--- config.mk ---
export PLATFORM = asap7
export DESIGN_NAME = input_conditioner
export DESIGN_NICKNAME = d
export VERILOG_FILES = /design/src/rtl/input_cond_pkg.sv /design/src/rtl/input_conditioner_debounce_ch.sv /design/src/rtl/input_conditioner.sv
export SDC_FILE = /design/constraint.sdc
export NUM_CORES = 1
export LEC_CHECK = 0
export ABC_AREA = 1
export BUFFER_PORTS_ARGS = -buffer_cell BUFx3_ASAP7_75t_R
export CAP_MARGIN = 20
export CORE_ASPECT_RATIO = 2
export CORE_UTILIZATION = 55
export CORNER = BC
export CTS_CLUSTER_DIAMETER = 50
export DETAILED_ROUTE_END_ITERATION = 6
export PLACE_DENSITY_LB_ADDON = 0.2
export SYNTH_ARGS = -nofsm -noshare
export SYNTH_HDL_FRONTEND = slang
export SYNTH_SLANG_ARGS = --single-unit
--- constraint.sdc ---
# times in ps, capacitances in fF
create_clock -name OSC_FPGA -period 405 [get_ports OSC_FPGA]
set_input_delay 60.75 -clock OSC_FPGA [delete_from_list [all_inputs] [get_ports OSC_FPGA]]
set_output_delay 60.75 -clock OSC_FPGA [all_outputs]
set_load 1 [all_outputs]
--- src/rtl/input_cond_pkg.sv ---
// input_cond_pkg: shared constants and helpers for the input conditioner.
// Optional feature macro used by the design: INPUT_COND_PRESS_CNT_EN.
package input_cond_pkg;

    // Channel mapping on the LogiPi board
    localparam int CH_PB0 = 0;
    localparam int CH_PB1 = 1;
    localparam int CH_SW0 = 2;
    localparam int CH_SW1 = 3;

    localparam int N_CH_DEFAULT        = 4;
    localparam int DEBOUNCE_10MS_50MHZ = 500000;
    localparam int PRESS_CNT_W         = 2;

    // Debounce counter width: clog2 of the cycle count, never below one bit
    function automatic int cnt_width(input int cycles);
        int w;
        w = $clog2(cycles);
        return (w < 1) ? 1 : w;
    endfunction

endpackage

--- src/rtl/input_conditioner_debounce_ch.sv ---
// debounce_ch: one input channel -- 2-flop synchroniser, debounce counter,
// stable-state register, registered edge pulses and, when
// INPUT_COND_PRESS_CNT_EN is defined, a wrapping 2-bit press counter.
module debounce_ch
    import input_cond_pkg::*;
#(
    parameter int   DEBOUNCE_CYCLES = DEBOUNCE_10MS_50MHZ,
    parameter logic RESET_LEVEL     = 1'b0
) (
    input  logic                   i_clk,
    input  logic                   i_rst,
    input  logic                   i_raw,
    output logic                   o_clean,
    output logic                   o_rise,
    output logic                   o_fall,
    output logic [PRESS_CNT_W-1:0] o_press_cnt
);

    localparam int               CNT_W   = cnt_width(DEBOUNCE_CYCLES);
    localparam logic [CNT_W-1:0] CNT_MAX = CNT_W'(DEBOUNCE_CYCLES - 1);

    logic             r_sync1;
    logic             r_sync2;
    logic             r_stable;
    logic [CNT_W-1:0] r_cnt;
    logic             r_rise;
    logic             r_fall;
    logic             w_diff;
    logic             w_accept;

    // The synchronised level disagrees with the accepted level; once the
    // disagreement has lasted the full count, the new level is accepted.
    assign w_diff   = (r_sync2 != r_stable);
    assign w_accept = w_diff && (r_cnt == CNT_MAX);

    // Synchroniser, saturating debounce counter, stable level and edge pulses
    always_ff @(posedge i_clk) begin
        if (i_rst) begin
            r_sync1  <= RESET_LEVEL;
            r_sync2  <= RESET_LEVEL;
            r_stable <= RESET_LEVEL;
            r_cnt    <= '0;
            r_rise   <= 1'b0;
            r_fall   <= 1'b0;
        end else begin
            r_sync1 <= i_raw;
            r_sync2 <= r_sync1;
            r_rise  <= 1'b0;
            r_fall  <= 1'b0;
            if (!w_diff) begin
                r_cnt <= '0;
            end else if (w_accept) begin
                r_stable <= r_sync2;
                r_cnt    <= '0;
                r_rise   <= r_sync2;
                r_fall   <= !r_sync2;
            end else begin
                r_cnt <= r_cnt + CNT_W'(1);
            end
        end
    end

`ifdef INPUT_COND_PRESS_CNT_EN
    logic [PRESS_CNT_W-1:0] r_press;

    // Count accepted rising edges; wraps naturally at the counter width
    always_ff @(posedge i_clk) begin
        if (i_rst) begin
            r_press <= '0;
        end else if (w_accept && r_sync2) begin
            r_press <= r_press + PRESS_CNT_W'(1);
        end
    end

    assign o_press_cnt = r_press;
`else
    assign o_press_cnt = '0;
`endif

    assign o_clean = r_stable;
    assign o_rise  = r_rise;
    assign o_fall  = r_fall;

endmodule

--- src/rtl/input_conditioner.sv ---
// input_conditioner: synchronises, debounces and edge-detects N_CH raw
// button/switch pins. Press counters exist only when INPUT_COND_PRESS_CNT_EN
// is defined; otherwise PRESS_CNT is tied to zero with the same port list.
module input_conditioner
    import input_cond_pkg::*;
#(
    parameter int   N_CH            = N_CH_DEFAULT,
    parameter int   DEBOUNCE_CYCLES = DEBOUNCE_10MS_50MHZ,
    parameter logic RESET_LEVEL     = 1'b0
) (
    input  logic                          OSC_FPGA,
    input  logic                          RST,
    input  logic [N_CH-1:0]               RAW_IN,
    output logic [N_CH-1:0]               CLEAN,
    output logic [N_CH-1:0]               RISE,
    output logic [N_CH-1:0]               FALL,
    output logic [PRESS_CNT_W*N_CH-1:0]   PRESS_CNT
);

    // One fully independent channel per input pin
    for (genvar g = 0; g < N_CH; g++) begin : g_ch
        debounce_ch #(
            .DEBOUNCE_CYCLES (DEBOUNCE_CYCLES),
            .RESET_LEVEL     (RESET_LEVEL)
        ) u_ch (
            .i_clk       (OSC_FPGA),
            .i_rst       (RST),
            .i_raw       (RAW_IN[g]),
            .o_clean     (CLEAN[g]),
            .o_rise      (RISE[g]),
            .o_fall      (FALL[g]),
            .o_press_cnt (PRESS_CNT[PRESS_CNT_W*g +: PRESS_CNT_W])
        );
    end

endmodule

==> impl_results.md, run 1 <==
- Outcome: complete, no violations
- Die footprint: 208 um2
- LEAKAGE: 47.3 nW
- Final period util: 55.3%
- Post-synthesis sequential area ratio: 33.5%
- Worst EP required: 441 ps
- H-tree depth: 3
- Max rail drop VDD: 2.18 mV
- Post-DP HPWL: 807 um
- Total Wirelength: 1060 um
- Worst EP arrival: 260 ps
- Setup TNS: 0 ps
- Crit-path max FO: 19
- Slew HR: 51.7%
- Die Wd: 10.7 um
- Synthesized flop and latch total: 96
- N_diodes: 0
- Main area contributors after synthesis: DFFHQNx1 33%, NOR2x1 16%, NAND3x1 8.6%
- Logic pwr share: 2.3%
- Avg WL per Cell: 1.36 um
- Area of the core: 149 um2
- Worst hold slack: 18.8 ps
- Sw Pwr: 0.142 mW
- CTS tree: built
- Port bufs: 17
- First-pass GRT wire length: 1830 um
- Power Dens Cells: 6770 mW/mm2
- Switching Fraction: 24.2%
- Peak Freq: 4.46 GHz
- Cells resized by post-CTS repair: 0
- Detailed Routing Iterations Pass 1: 3
- Commonest non-fill, non-tap cells in the layout: 155 x NOR2x1, 96 x DFFHQNx1, 76 x NAND2x1
- Routed via count: 4,466
- Antenna-violating nets left: 0
- Gr usage total: 6.60%
- Top Ports: 26
- Final setup viols: 0
- Leading area contributor after synthesis: DFFHQNx1
- Clock Tree Buf Depth: 2
- Final Hold Fails: 0
- Number of global-route vias before repair: 4,336
- Nets: 649
- Max-cap violations: 0
- Unrepaired setup endpoints after global routing: no
- Clock latency at the later pin of the worst-skew pair: 51 ps
- Startpoint Class: flip-flop
- Clk_skew: 4.57 ps
- # fillers: 817
- Mean area per synthesized cell: 0.128 um2
- Reg clk slew, reported paths: 24 ps
- Bufs and invs on worst path: 0
- GPL Wtd Cong: 0.510
- Register share of total power: 60.8%
- CTS Hold Buffers Added: 0
- Total CTS buffers: 9
- Cell Chain, Critical Path: NOR2x2 > NAND2x1 > NOR2x1 > NAND2x1 > OAI21x1 > AOI21x1
- Worst path slowest cell: OAI21x1
- Clk network pwr share: 36.9%
- Crit path max-delay family: compound AO/OA/AOI/OAI gates
- Post-synth top area share: 33.5%
- Largest net degree at the start of global routing: 20
- CP peak stage delay: 55 ps
- Initial Util: 56.0%
- Clk root buf: BUFx4
- Die Y: 19.4 um
- Pint: 0.446 mW
- Post-route minimum period: 224 ps
- Share of cells above drive strength 1: 17.0%
- Gr ovfl total: 0
- DRC Markers: 0
- Drt via density: 5.76
- CP dominant cell by count: NAND2x1
- Setup CP Type: flip-flop to flip-flop
- Yosys Warn Count: 1
- Most common cell after layout, fill and taps aside: NOR2x1
- Cell Area, Synth: 83.6 um2
- Post-CTS Setup Repair Bufs: 0
- Post-Syn Instances: 652
- Rows: 64
- Setup crit end kind: flip-flop
- Final slew viol count: 0
- Clock sinks: 96
- Initial DRC Count: 54
- Worst Hold Class: primary input to flip-flop
- Post-synth cell types: 26
- Slew @ Worst Pin: 155 ps
- Syn-to-layout area delta: 3.99%
-- area by class of cell --
type / count / area (um2) / share of cell area, %
multi-input combinational: 443 / 48.4 / 55.7
clock inverter: 5 / 0.671 / 0.772
inverter: 68 / 2.97 / 3.42
timing repair buffer: 17 / 1.49 / 1.71
tap: 128 / 3.73 / 4.29
tie: 8 / 0.350 / 0.403
clock buffer: 11 / 1.27 / 1.46
sequential: 96 / 28.0 / 32.2
-- flip-flops by register name (all words and copies together) (netlist names) --
register and count:
g_ch.u_ch.r_cnt 76, g_ch.u_ch.o_clean 4, g_ch.u_ch.o_fall 4, g_ch.u_ch.o_rise 4, g_ch.u_ch.r_sync1 4, g_ch.u_ch.r_sync2 4
-- final timing paths --
kind              cells past startpoint                   from                      to  slack, ps
setup / recovery                      6  g_ch[3].u_ch.r_cnt[0]  g_ch[3].u_ch.r_cnt[18]        181
setup reg to reg                      6  g_ch[3].u_ch.r_cnt[0]  g_ch[3].u_ch.r_cnt[18]        181
hold / removal                        2              RAW_IN[0]    g_ch[0].u_ch.r_sync1         19
hold reg to reg                       1   g_ch[3].u_ch.r_sync1    g_ch[3].u_ch.r_sync2         31
-- worst register-to-register path: stages (launching register included) --
cell and delay (ps):
DFFHQNx1 50, NOR2x2 21, NAND2x1 26, NOR2x1 15, NAND2x1 16, OAI21x1 55
AOI21x1 27
-- Yosys cell counts, drive strengths merged --
cell type and count:
AND2 17, AND3 3, AND4 10, AO21 22, AOI21 28, BUF 44
DFFHQN 96, INV 68, NAND2 79, NAND3 46, NOR2 161, NOR3 12
OA21 2, OAI21 13, OR2 1, OR3 1, OR4 1, TIELO 1
XNOR2 18, XOR2 29
-- per-stage QoR --
stage | util, % | worst slack (ps) | instances | area, um2 | power [mW]
3_3_place_gp | 56.9 | 168 | 760 | 85.0 | 0.386
2_1_floorplan | - | 215 | 659 | 83.9 | 0.388
3_5_place_dp | 56.9 | 165 | 760 | 85.0 | 0.386
4_1_cts | 58.2 | 180 | 776 | 86.9 | 0.591
6_report | 58.2 | 181 | 776 | 86.9 | 0.588
5_1_grt | 58.2 | 171 | 776 | 86.9 | 0.600
-- layer usage --
layer	track usage, %	routed length (um)
M2	15.0	460
M3	13.5	536
M4	1.55	38
M5	1.94	23
M6	0	0
M7	0	0
-- logic make-up after synthesis --
| family | count (synthesis) | share of synthesized area [%] |
|---|---|---|
| compound gates | 65 | 8.27 |
| xor+xnor | 47 | 9.02 |
| buf+inv | 112 | 8.49 |
| flops | 96 | 33.5 |
| other cells | 1 | 0.0523 |
| simple gates | 331 | 40.7 |
-- power groups by stage --
stage                     combinational (mW)  clock (mW)  sequential (mW)
after floorplan                       0.0155           0            0.372
after global placement                0.0136           0            0.372
after detailed placement              0.0136           0            0.372
after CTS                             0.0137       0.220            0.358
after global routing                  0.0145       0.228            0.358
final                                 0.0136       0.217            0.358
Power figures use the tool's default switching activity.
==> run 2: changes to the inputs <==
- ABC_AREA: 1 -> 0
- clock period: 405 -> 230 ps (I/O delays scaled with it)
==> run 2 against run 1 <==
  * Area after synthesis decreased by 21%
  * Power increased by 85%
  * Count of clock-buffer cells in the layout increased by 4
  * Fmax increased by 11%
  * First-iteration DRC count decreased by 30%
  * Die area decreased by 18%
  * Critical path type unchanged
  * Largest cell class unchanged
==> impl_results.md, run 2 <==
- Outcome: complete, no violations
- LEAKAGE: 42.5 nW (-10%)
- Slew @ Worst Pin: 100 ps (-54.5 ps)
- Final slew viol count: 0 (unchanged)
- Commonest cells in the netlist: 96 x DFFHQNx1, 43 x INVx1, 36 x AND3x1
- Clock latency at the later pin of the worst-skew pair: 48 ps (-3 ps)
- Unrepaired setup endpoints after global routing: no
- Detailed Routing Iterations Pass 1: 3 (unchanged)
- Post-route minimum period: 201 ps (-23.0 ps)
- Most common cell after layout, fill and taps aside: DFFHQNx1
- DP Area: 68.6 um2 (-19%)
- # fillers: 609 (-25%)
- Main area contributors after synthesis: DFFHQNx1 43%, AND3x1 4.8%, AND4x1 4.3%
- Area of the core: 116 um2 (-22%)
- Number of global-route vias before repair: 3,979 (-8.2%)
- Final Hold Fails: 0 (unchanged)
- Post-synth top area share: 42.6% (+9.1 points)
- Clock Tree Buf Depth: 2 (unchanged)
- Largest register FFs: 76 (unchanged)
- Gr ovfl total: 0 (unchanged)
- Yosys Warn Count: 1 (unchanged)
- Top-count cell post-synth: DFFHQNx1
- Reg2reg end: g_ch[2].u_ch.r_cnt[12]
- Post-CTS Setup Repair Bufs: 0 (unchanged)
- Setup CP Type: flip-flop to flip-flop
- Top Ports: 26 (unchanged)
- Rows: 56 (-13%)
- Gr usage total: 7.47% (+0.87 points)
- Logic pwr share: 1.9% (-0.4 points)
- Total CTS buffers: 9 (unchanged)
- Clock sinks: 96 (unchanged)
- Worst EP arrival: 241 ps (-19 ps)
- Switching Fraction: 19.9% (-4.3 points)
- Post-synthesis sequential area ratio: 42.6% (+9.1 points)
- Die Y: 17.5 um (-10%)
- Initial Util: 56.7% (+0.75 points)
- Final period util: 87.5% (+32 points)
- Setup crit end kind: flip-flop
- Clk_skew: 3.09 ps (-1.48 ps)
- Worst reg2reg startpoint: g_ch[2].u_ch.r_cnt[0]
- Total Wirelength: 994 um (-6.1%)
- Hold path cells: 3 (+1)
- Die Wd: 9.73 um (-9.2%)
- Final setup viols: 0 (unchanged)
- DRC Markers: 0 (unchanged)
- Reg clk slew, reported paths: 21 ps (-3 ps)
- CTS tree: built
- Pint: 0.873 mW (+96%)
- Share of cells above drive strength 1: 27.8% (+11 points)
- Clk network pwr share: 40.3% (+3.4 points)
- Syn-to-layout area delta: 8.11%
- Post-DP HPWL: 737 um (-8.7%)
- Cell Area, Synth: 65.8 um2 (-21%)
- Reg area: 28.0 um2 (unchanged)
- N_diodes: 0 (unchanged)
- Commonest non-fill, non-tap cells in the layout: 96 x DFFHQNx1, 43 x INVx1, 36 x AND3x1
- Die footprint: 170 um2 (-18%)
- Max-cap violations: 0 (unchanged)
- Port bufs: 17 (unchanged)
- Routed via count: 4,014 (-10%)
- Synthesized flop and latch total: 96 (unchanged)
- Clk root buf: BUFx4
- Cell area after layout: 71.1 um2 (-18%)
- Flop-to-flop setup slack: 29 ps (-152 ps)
- Peak Freq: 4.97 GHz (+11%)
- Leading area contributor after synthesis: DFFHQNx1
- Drt via density: 6.56 (+14%)
- Mean area per synthesized cell: 0.136 um2 (+6.2%)
- Final Power: 1.09 mW (+85%)
- Nets: 502 (-23%)
- Setup ws final: 28.8 ps (-152 ps)
- Sw Pwr: 0.217 mW (+53%)
- Worst Hold Class: primary input to flip-flop
- Inst Count DP: 592 (-22%)
- Worst r2r path cells: 4 (-2)
- Cells resized by post-CTS repair: 0 (unchanged)
- Antenna-violating nets left: 0 (unchanged)
- Biggest register: g_ch.u_ch.r_cnt
- Post-synth cell types: 32 (+23%)
- Post-Syn Instances: 483 (-26%)
- Avg WL per Cell: 1.62 um (+19%)
- Power Dens Cells: 15,300 mW/mm2 (+130%)
- Slew HR: 68.7% (+17 points)
- Startpoint Class: flip-flop
- Setup TNS: 0 ps (unchanged)
- Register share of total power: 57.8% (-3.0 points)
- Non-filler instance count after layout: 612 (-21%)
- Hold Path Sink: g_ch[2].u_ch.r_sync1
- FFs w/ async S/R, synth: 0% (unchanged)
- Crit-path max FO: 10 (-9)
- GPL Wtd Cong: 0.535 (+5.0%)
- H-tree depth: 3 (unchanged)
- Worst EP required: 270 ps (-172 ps)
- Pre-CTS WS: 28.0 ps (-137 ps)
- Largest net degree at the start of global routing: 22 (+10%)
- Hold path start: RAW_IN[2]
- Area occupied by multi-input gates: 32.6 um2 (-33%)
- First-pass GRT wire length: 1700 um (-7.1%)
- Primary FF master, synth: DFFHQNx1
- Max rail drop VDD: 4.57 mV (+110%)
- Initial DRC Count: 38 (-30%)
## run 2: power by group through the flow
stage	logic [mW]	registers, mW	clock network [mW]
6_report	0.0212	0.631	0.439
5_1_grt	0.0223	0.630	0.459
4_1_cts	0.0211	0.631	0.444
3_5_place_dp	0.0192	0.656	0
3_3_place_gp	0.0191	0.656	0
2_1_floorplan	0.0190	0.656	0
## run 2: worst max path at each step
stage                                from                      to  slack (ps)  cells past startpoint
global placement    g_ch[2].u_ch.r_cnt[0]   g_ch[2].u_ch.r_cnt[9]          30                      4
CTS                 g_ch[2].u_ch.r_cnt[0]  g_ch[2].u_ch.r_cnt[13]          28                      4
detailed placement  g_ch[2].u_ch.r_cnt[0]  g_ch[2].u_ch.r_cnt[18]          28                      4
floorplan           g_ch[1].u_ch.r_cnt[0]  g_ch[1].u_ch.r_cnt[11]          37                      5
finish              g_ch[2].u_ch.r_cnt[0]  g_ch[2].u_ch.r_cnt[12]          29                      4
global route        g_ch[2].u_ch.r_cnt[0]  g_ch[2].u_ch.r_cnt[12]          22                      4
## run 2: critical path, stage by stage, from the launching register on
cell and delay [ps]:
DFFHQNx1 53, OR5x1 52, OR3x1 49, OAI21x1 14
AND4x1 23
## run 2: stage by stage
step	util, %	hold WS [ps]
finish	61.3	6.83
global route	61.3	4.79
CTS	61.3	6.34
detailed placement	59.2	33.4
global placement	59.2	32.8
floorplan	-	32.7
## run 2: cell type report
class                   instances  share of cell area [%]
inverters                      43                    2.64
tie cells                       8                   0.492
repair buffers                 34                    4.08
well taps                     112                    4.59
flip-flops and latches         96                    39.4
clock buffers                  15                    2.99
multi-input cells             304                    45.8
## run 2: layer usage
layer	wire (um)	GRT usage [%]	up-vias
M1	-	-	1697
M4	43	1.74	26
M7	0	0	-
M2	362	14.2	2167
M3	563	17.6	124
M5	24	2.36	0
M6	0	0	0
## run 2: cells by family after synthesis
logic type             count (synthesis)  synth area share [%]
XOR/XNOR                              19                  4.63
AO/OA/AOI/OAI                         47                  9.46
other                                  1                0.0665
AND/OR/NAND/NOR                      238                  35.5
flip-flops                            96                  42.6
buffers and inverters                 82                  7.82
## run 2: timing repair
action | in CTS | in global routing
hold buffers | 5 | 0
setup endpoints to repair | 0 | 0
endpoints found under the hold margin | 9 | 0
==> run 3: changes to the inputs <==
- BUFFER_PORTS_ARGS: -buffer_cell BUFx3_ASAP7_75t_R -> default
- DONT_BUFFER_PORTS: default -> 1
==> run 3 against run 2 <==
  * Register-to-register slack hardly changed
  * Sequential power hardly changed
  * Clock power is 6.8% higher
  * Sequential share of layout area is 0.53 points higher
  * Core utilization is 0.82 points lower
  * Largest power group unchanged
  * Worst setup slack better by 0.59 ps
  * Critical endpoint is now g_ch[2].u_ch.r_cnt[9]
  * Clock skew is 0.63 ps higher
==> impl_results.md, run 3 (synthesis results as in run 2) <==
- N_diodes: 0 (unchanged)
- Port bufs: 0 (-17)
- Max rail drop VDD: 4.58 mV (about the same)
- Worst EP required: 270 ps (about the same)
- Clk_skew: 3.72 ps (+0.635 ps)
- DRC Markers: 0 (unchanged)
- Unrepaired setup endpoints after global routing: no
- Cell Chain, Critical Path: OR5x1 > OR3x1 > NAND2x1 > AND4x1
- Largest register FFs: 76 (unchanged)
- Antenna-violating nets left: 0 (unchanged)
- H-tree depth: 3 (unchanged)
- Biggest register: g_ch.u_ch.r_cnt
- Clock latency at the later pin of the worst-skew pair: 49 ps (about the same)
- Die footprint: 170 um2 (unchanged)
- Max layer used: M5
- Inst Count DP: 574 (-3.0%)
- Worst EP arrival: 240 ps (about the same)
- Setup CP Type: flip-flop to flip-flop
- DRT M2 WL: 367 um (+1.4%)
- Initial DRC Count: 60 (+58%)
- First-pass GRT wire length: 1650 um (-2.5%)
- Total CTS buffers: 9 (unchanged)
- WL M3: 556 um (-1.2%)
- Post-DP HPWL: 723 um (-1.9%)
- Commonest non-fill, non-tap cells in the layout: 96 x DFFHQNx1, 43 x INVx1, 36 x AND3x1
- Final Power: 1.12 mW (+2.6%)
- Pint: 0.890 mW (+1.9%)
- # fillers: 632 (+3.8%)
- Initial Util: 56.7% (unchanged)
- Final Hold Fails: 0 (unchanged)
- Slew @ Worst Pin: 98.8 ps (-1.28 ps)
- CTS tree: built
- Number of global-route vias before repair: 3,868 (-2.8%)
- Clock Tree Buf Depth: 2 (unchanged)
- Post-CTS Setup Repair Bufs: 0 (unchanged)
- Area of the core: 116 um2 (unchanged)
- Syn-to-layout area delta: 6.67%
- Clk network pwr share: 41.9% (+1.6 points)
- Switching Fraction: 20.5% (+0.54 points)
- Logic pwr share: 1.8% (about the same)
- Sw Pwr: 0.229 mW (+5.4%)
- Startpoint Class: flip-flop
- CP peak stage delay: 53 ps (about the same)
- Die Wd: 9.73 um (unchanged)
- Peak Freq: 4.99 GHz (+0.29%)
- Clk root buf: BUFx4
- Routed via count: 3,993 (-0.52%)
- Clock sinks: 96 (unchanged)
- Register share of total power: 56.3% (-1.5 points)
- Post-route minimum period: 201 ps (-0.591 ps)
- Largest net degree at the start of global routing: 22 (unchanged)
- Worst path slowest cell: DFFHQNx1
- Final slew viol count: 0 (unchanged)
- Power Dens Cells: 15,900 mW/mm2 (+4.0%)
- Share of cells above drive strength 1: 26.2% (-1.6 points)
- Slew HR: 69.1% (+0.40 points)
- Setup ws final: 29.4 ps (+0.591 ps)
- Crit-path max FO: 10 (unchanged)
- Worst Hold Class: primary input to flip-flop
- Rows: 56 (unchanged)
- GPL Wtd Cong: 0.547 (+2.2%)
- LEAKAGE: 41.4 nW (-2.7%)
- DR WL M4: 45 um (+4.7%)
- Hold path start: RAW_IN[1]
- Pre-CTS WS: 29.1 ps (+1.08 ps)
- Reg clk slew, reported paths: 21 ps (about the same)
- Final period util: 87.2% (-0.26 points)
- Drt via density: 6.64 (+1.3%)
- Avg WL per Cell: 1.65 um (+1.8%)
- Non-filler instance count after layout: 601 (-1.8%)
- Final setup viols: 0 (unchanged)
- Total Wirelength: 994 um (unchanged)
- Gr ovfl total: 0 (unchanged)
- Outcome: complete, no violations
- Bufs and invs on worst path: 0 (unchanged)
- Gr usage total: 7.33% (-0.14 points)
- Setup TNS: 0 ps (unchanged)
- Top Ports: 26 (unchanged)
- Worst reg2reg startpoint: g_ch[2].u_ch.r_cnt[0]
- Max-cap violations: 0 (unchanged)
- Nets: 490 (-2.4%)
- CP startpoint: g_ch[2].u_ch.r_cnt[0]
- Most common cell after layout, fill and taps aside: DFFHQNx1
- Worst hold slack: 6.99 ps (+0.160 ps)
- Setup crit end kind: flip-flop
- Crit path max-delay family: simple AND/OR/NAND/NOR gates
- Detailed Routing Iterations Pass 1: 4 (+1)
- Die Y: 17.5 um (unchanged)
[run 3: changes by cell type in the layout (fill, tap and decap cells not counted)]
cell | previous run | this run
BUFx12 | 2 | 3
BUFx2 | 6 | 11
BUFx3 | 29 | 11
BUFx4f | 2 | 1
INVx3 | 0 | 2
[run 3: timing repair]
action	4_1_cts	5_1_grt
endpoints found under the hold margin	10	0
gates resized for setup	0	0
hold buffers	11	0
[run 3: through the flow]
step	cell area, um2	utilization [%]
floorplan	66.1	-
global placement	67.1	57.8
detailed placement	67.1	57.8
CTS	70.2	60.5
global route	70.2	60.5
finish	70.2	60.5
[run 3: power groups by stage]
stage                     clock, mW  sequential, mW  combinational (mW)
after floorplan                   0           0.656              0.0190
after global placement            0           0.656              0.0151
after detailed placement          0           0.656              0.0152
after CTS                     0.473           0.630              0.0199
after global routing          0.489           0.630              0.0212
final                         0.469           0.630              0.0201
[run 3: routing by layer]
| layer | GRT usage, % | vias up |
|---|---|---|
| M7 | 0 | - |
| M2 | 14.1 | 2169 |
| M4 | 1.83 | 24 |
| M5 | 2.63 | 0 |
| M3 | 16.8 | 126 |
| M6 | 0 | 0 |
| M1 | - | 1674 |
[run 3: worst min-delay path, delay by kind of cell]
kind,cells,cell delay [ps]
buffers and inverters,2,22
and+or+nand+nor,1,12
[run 3: layout make-up]
type,instances,area [um2],area share [%]
clock inverter,2,0.146,0.208
multi-input combinational,304,32.6,46.5
timing repair buffer,22,1.76,2.51
tie,8,0.350,0.499
inverter,43,1.88,2.68
sequential,96,28.0,39.9
clock buffer,14,2.17,3.10
tap,112,3.27,4.65
[run 3: path summary, 6_finish.rpt]
| kind | endpoint | slack, ps | cells after the start |
|---|---|---|---|
| max | g_ch[2].u_ch.r_cnt[9] | 29 | 4 |
| min | g_ch[1].u_ch.r_sync1 | 7 | 3 |
| max reg2reg | g_ch[2].u_ch.r_cnt[9] | 29 | 4 |
| min reg2reg | g_ch[0].u_ch.r_sync2 | 32 | 1 |
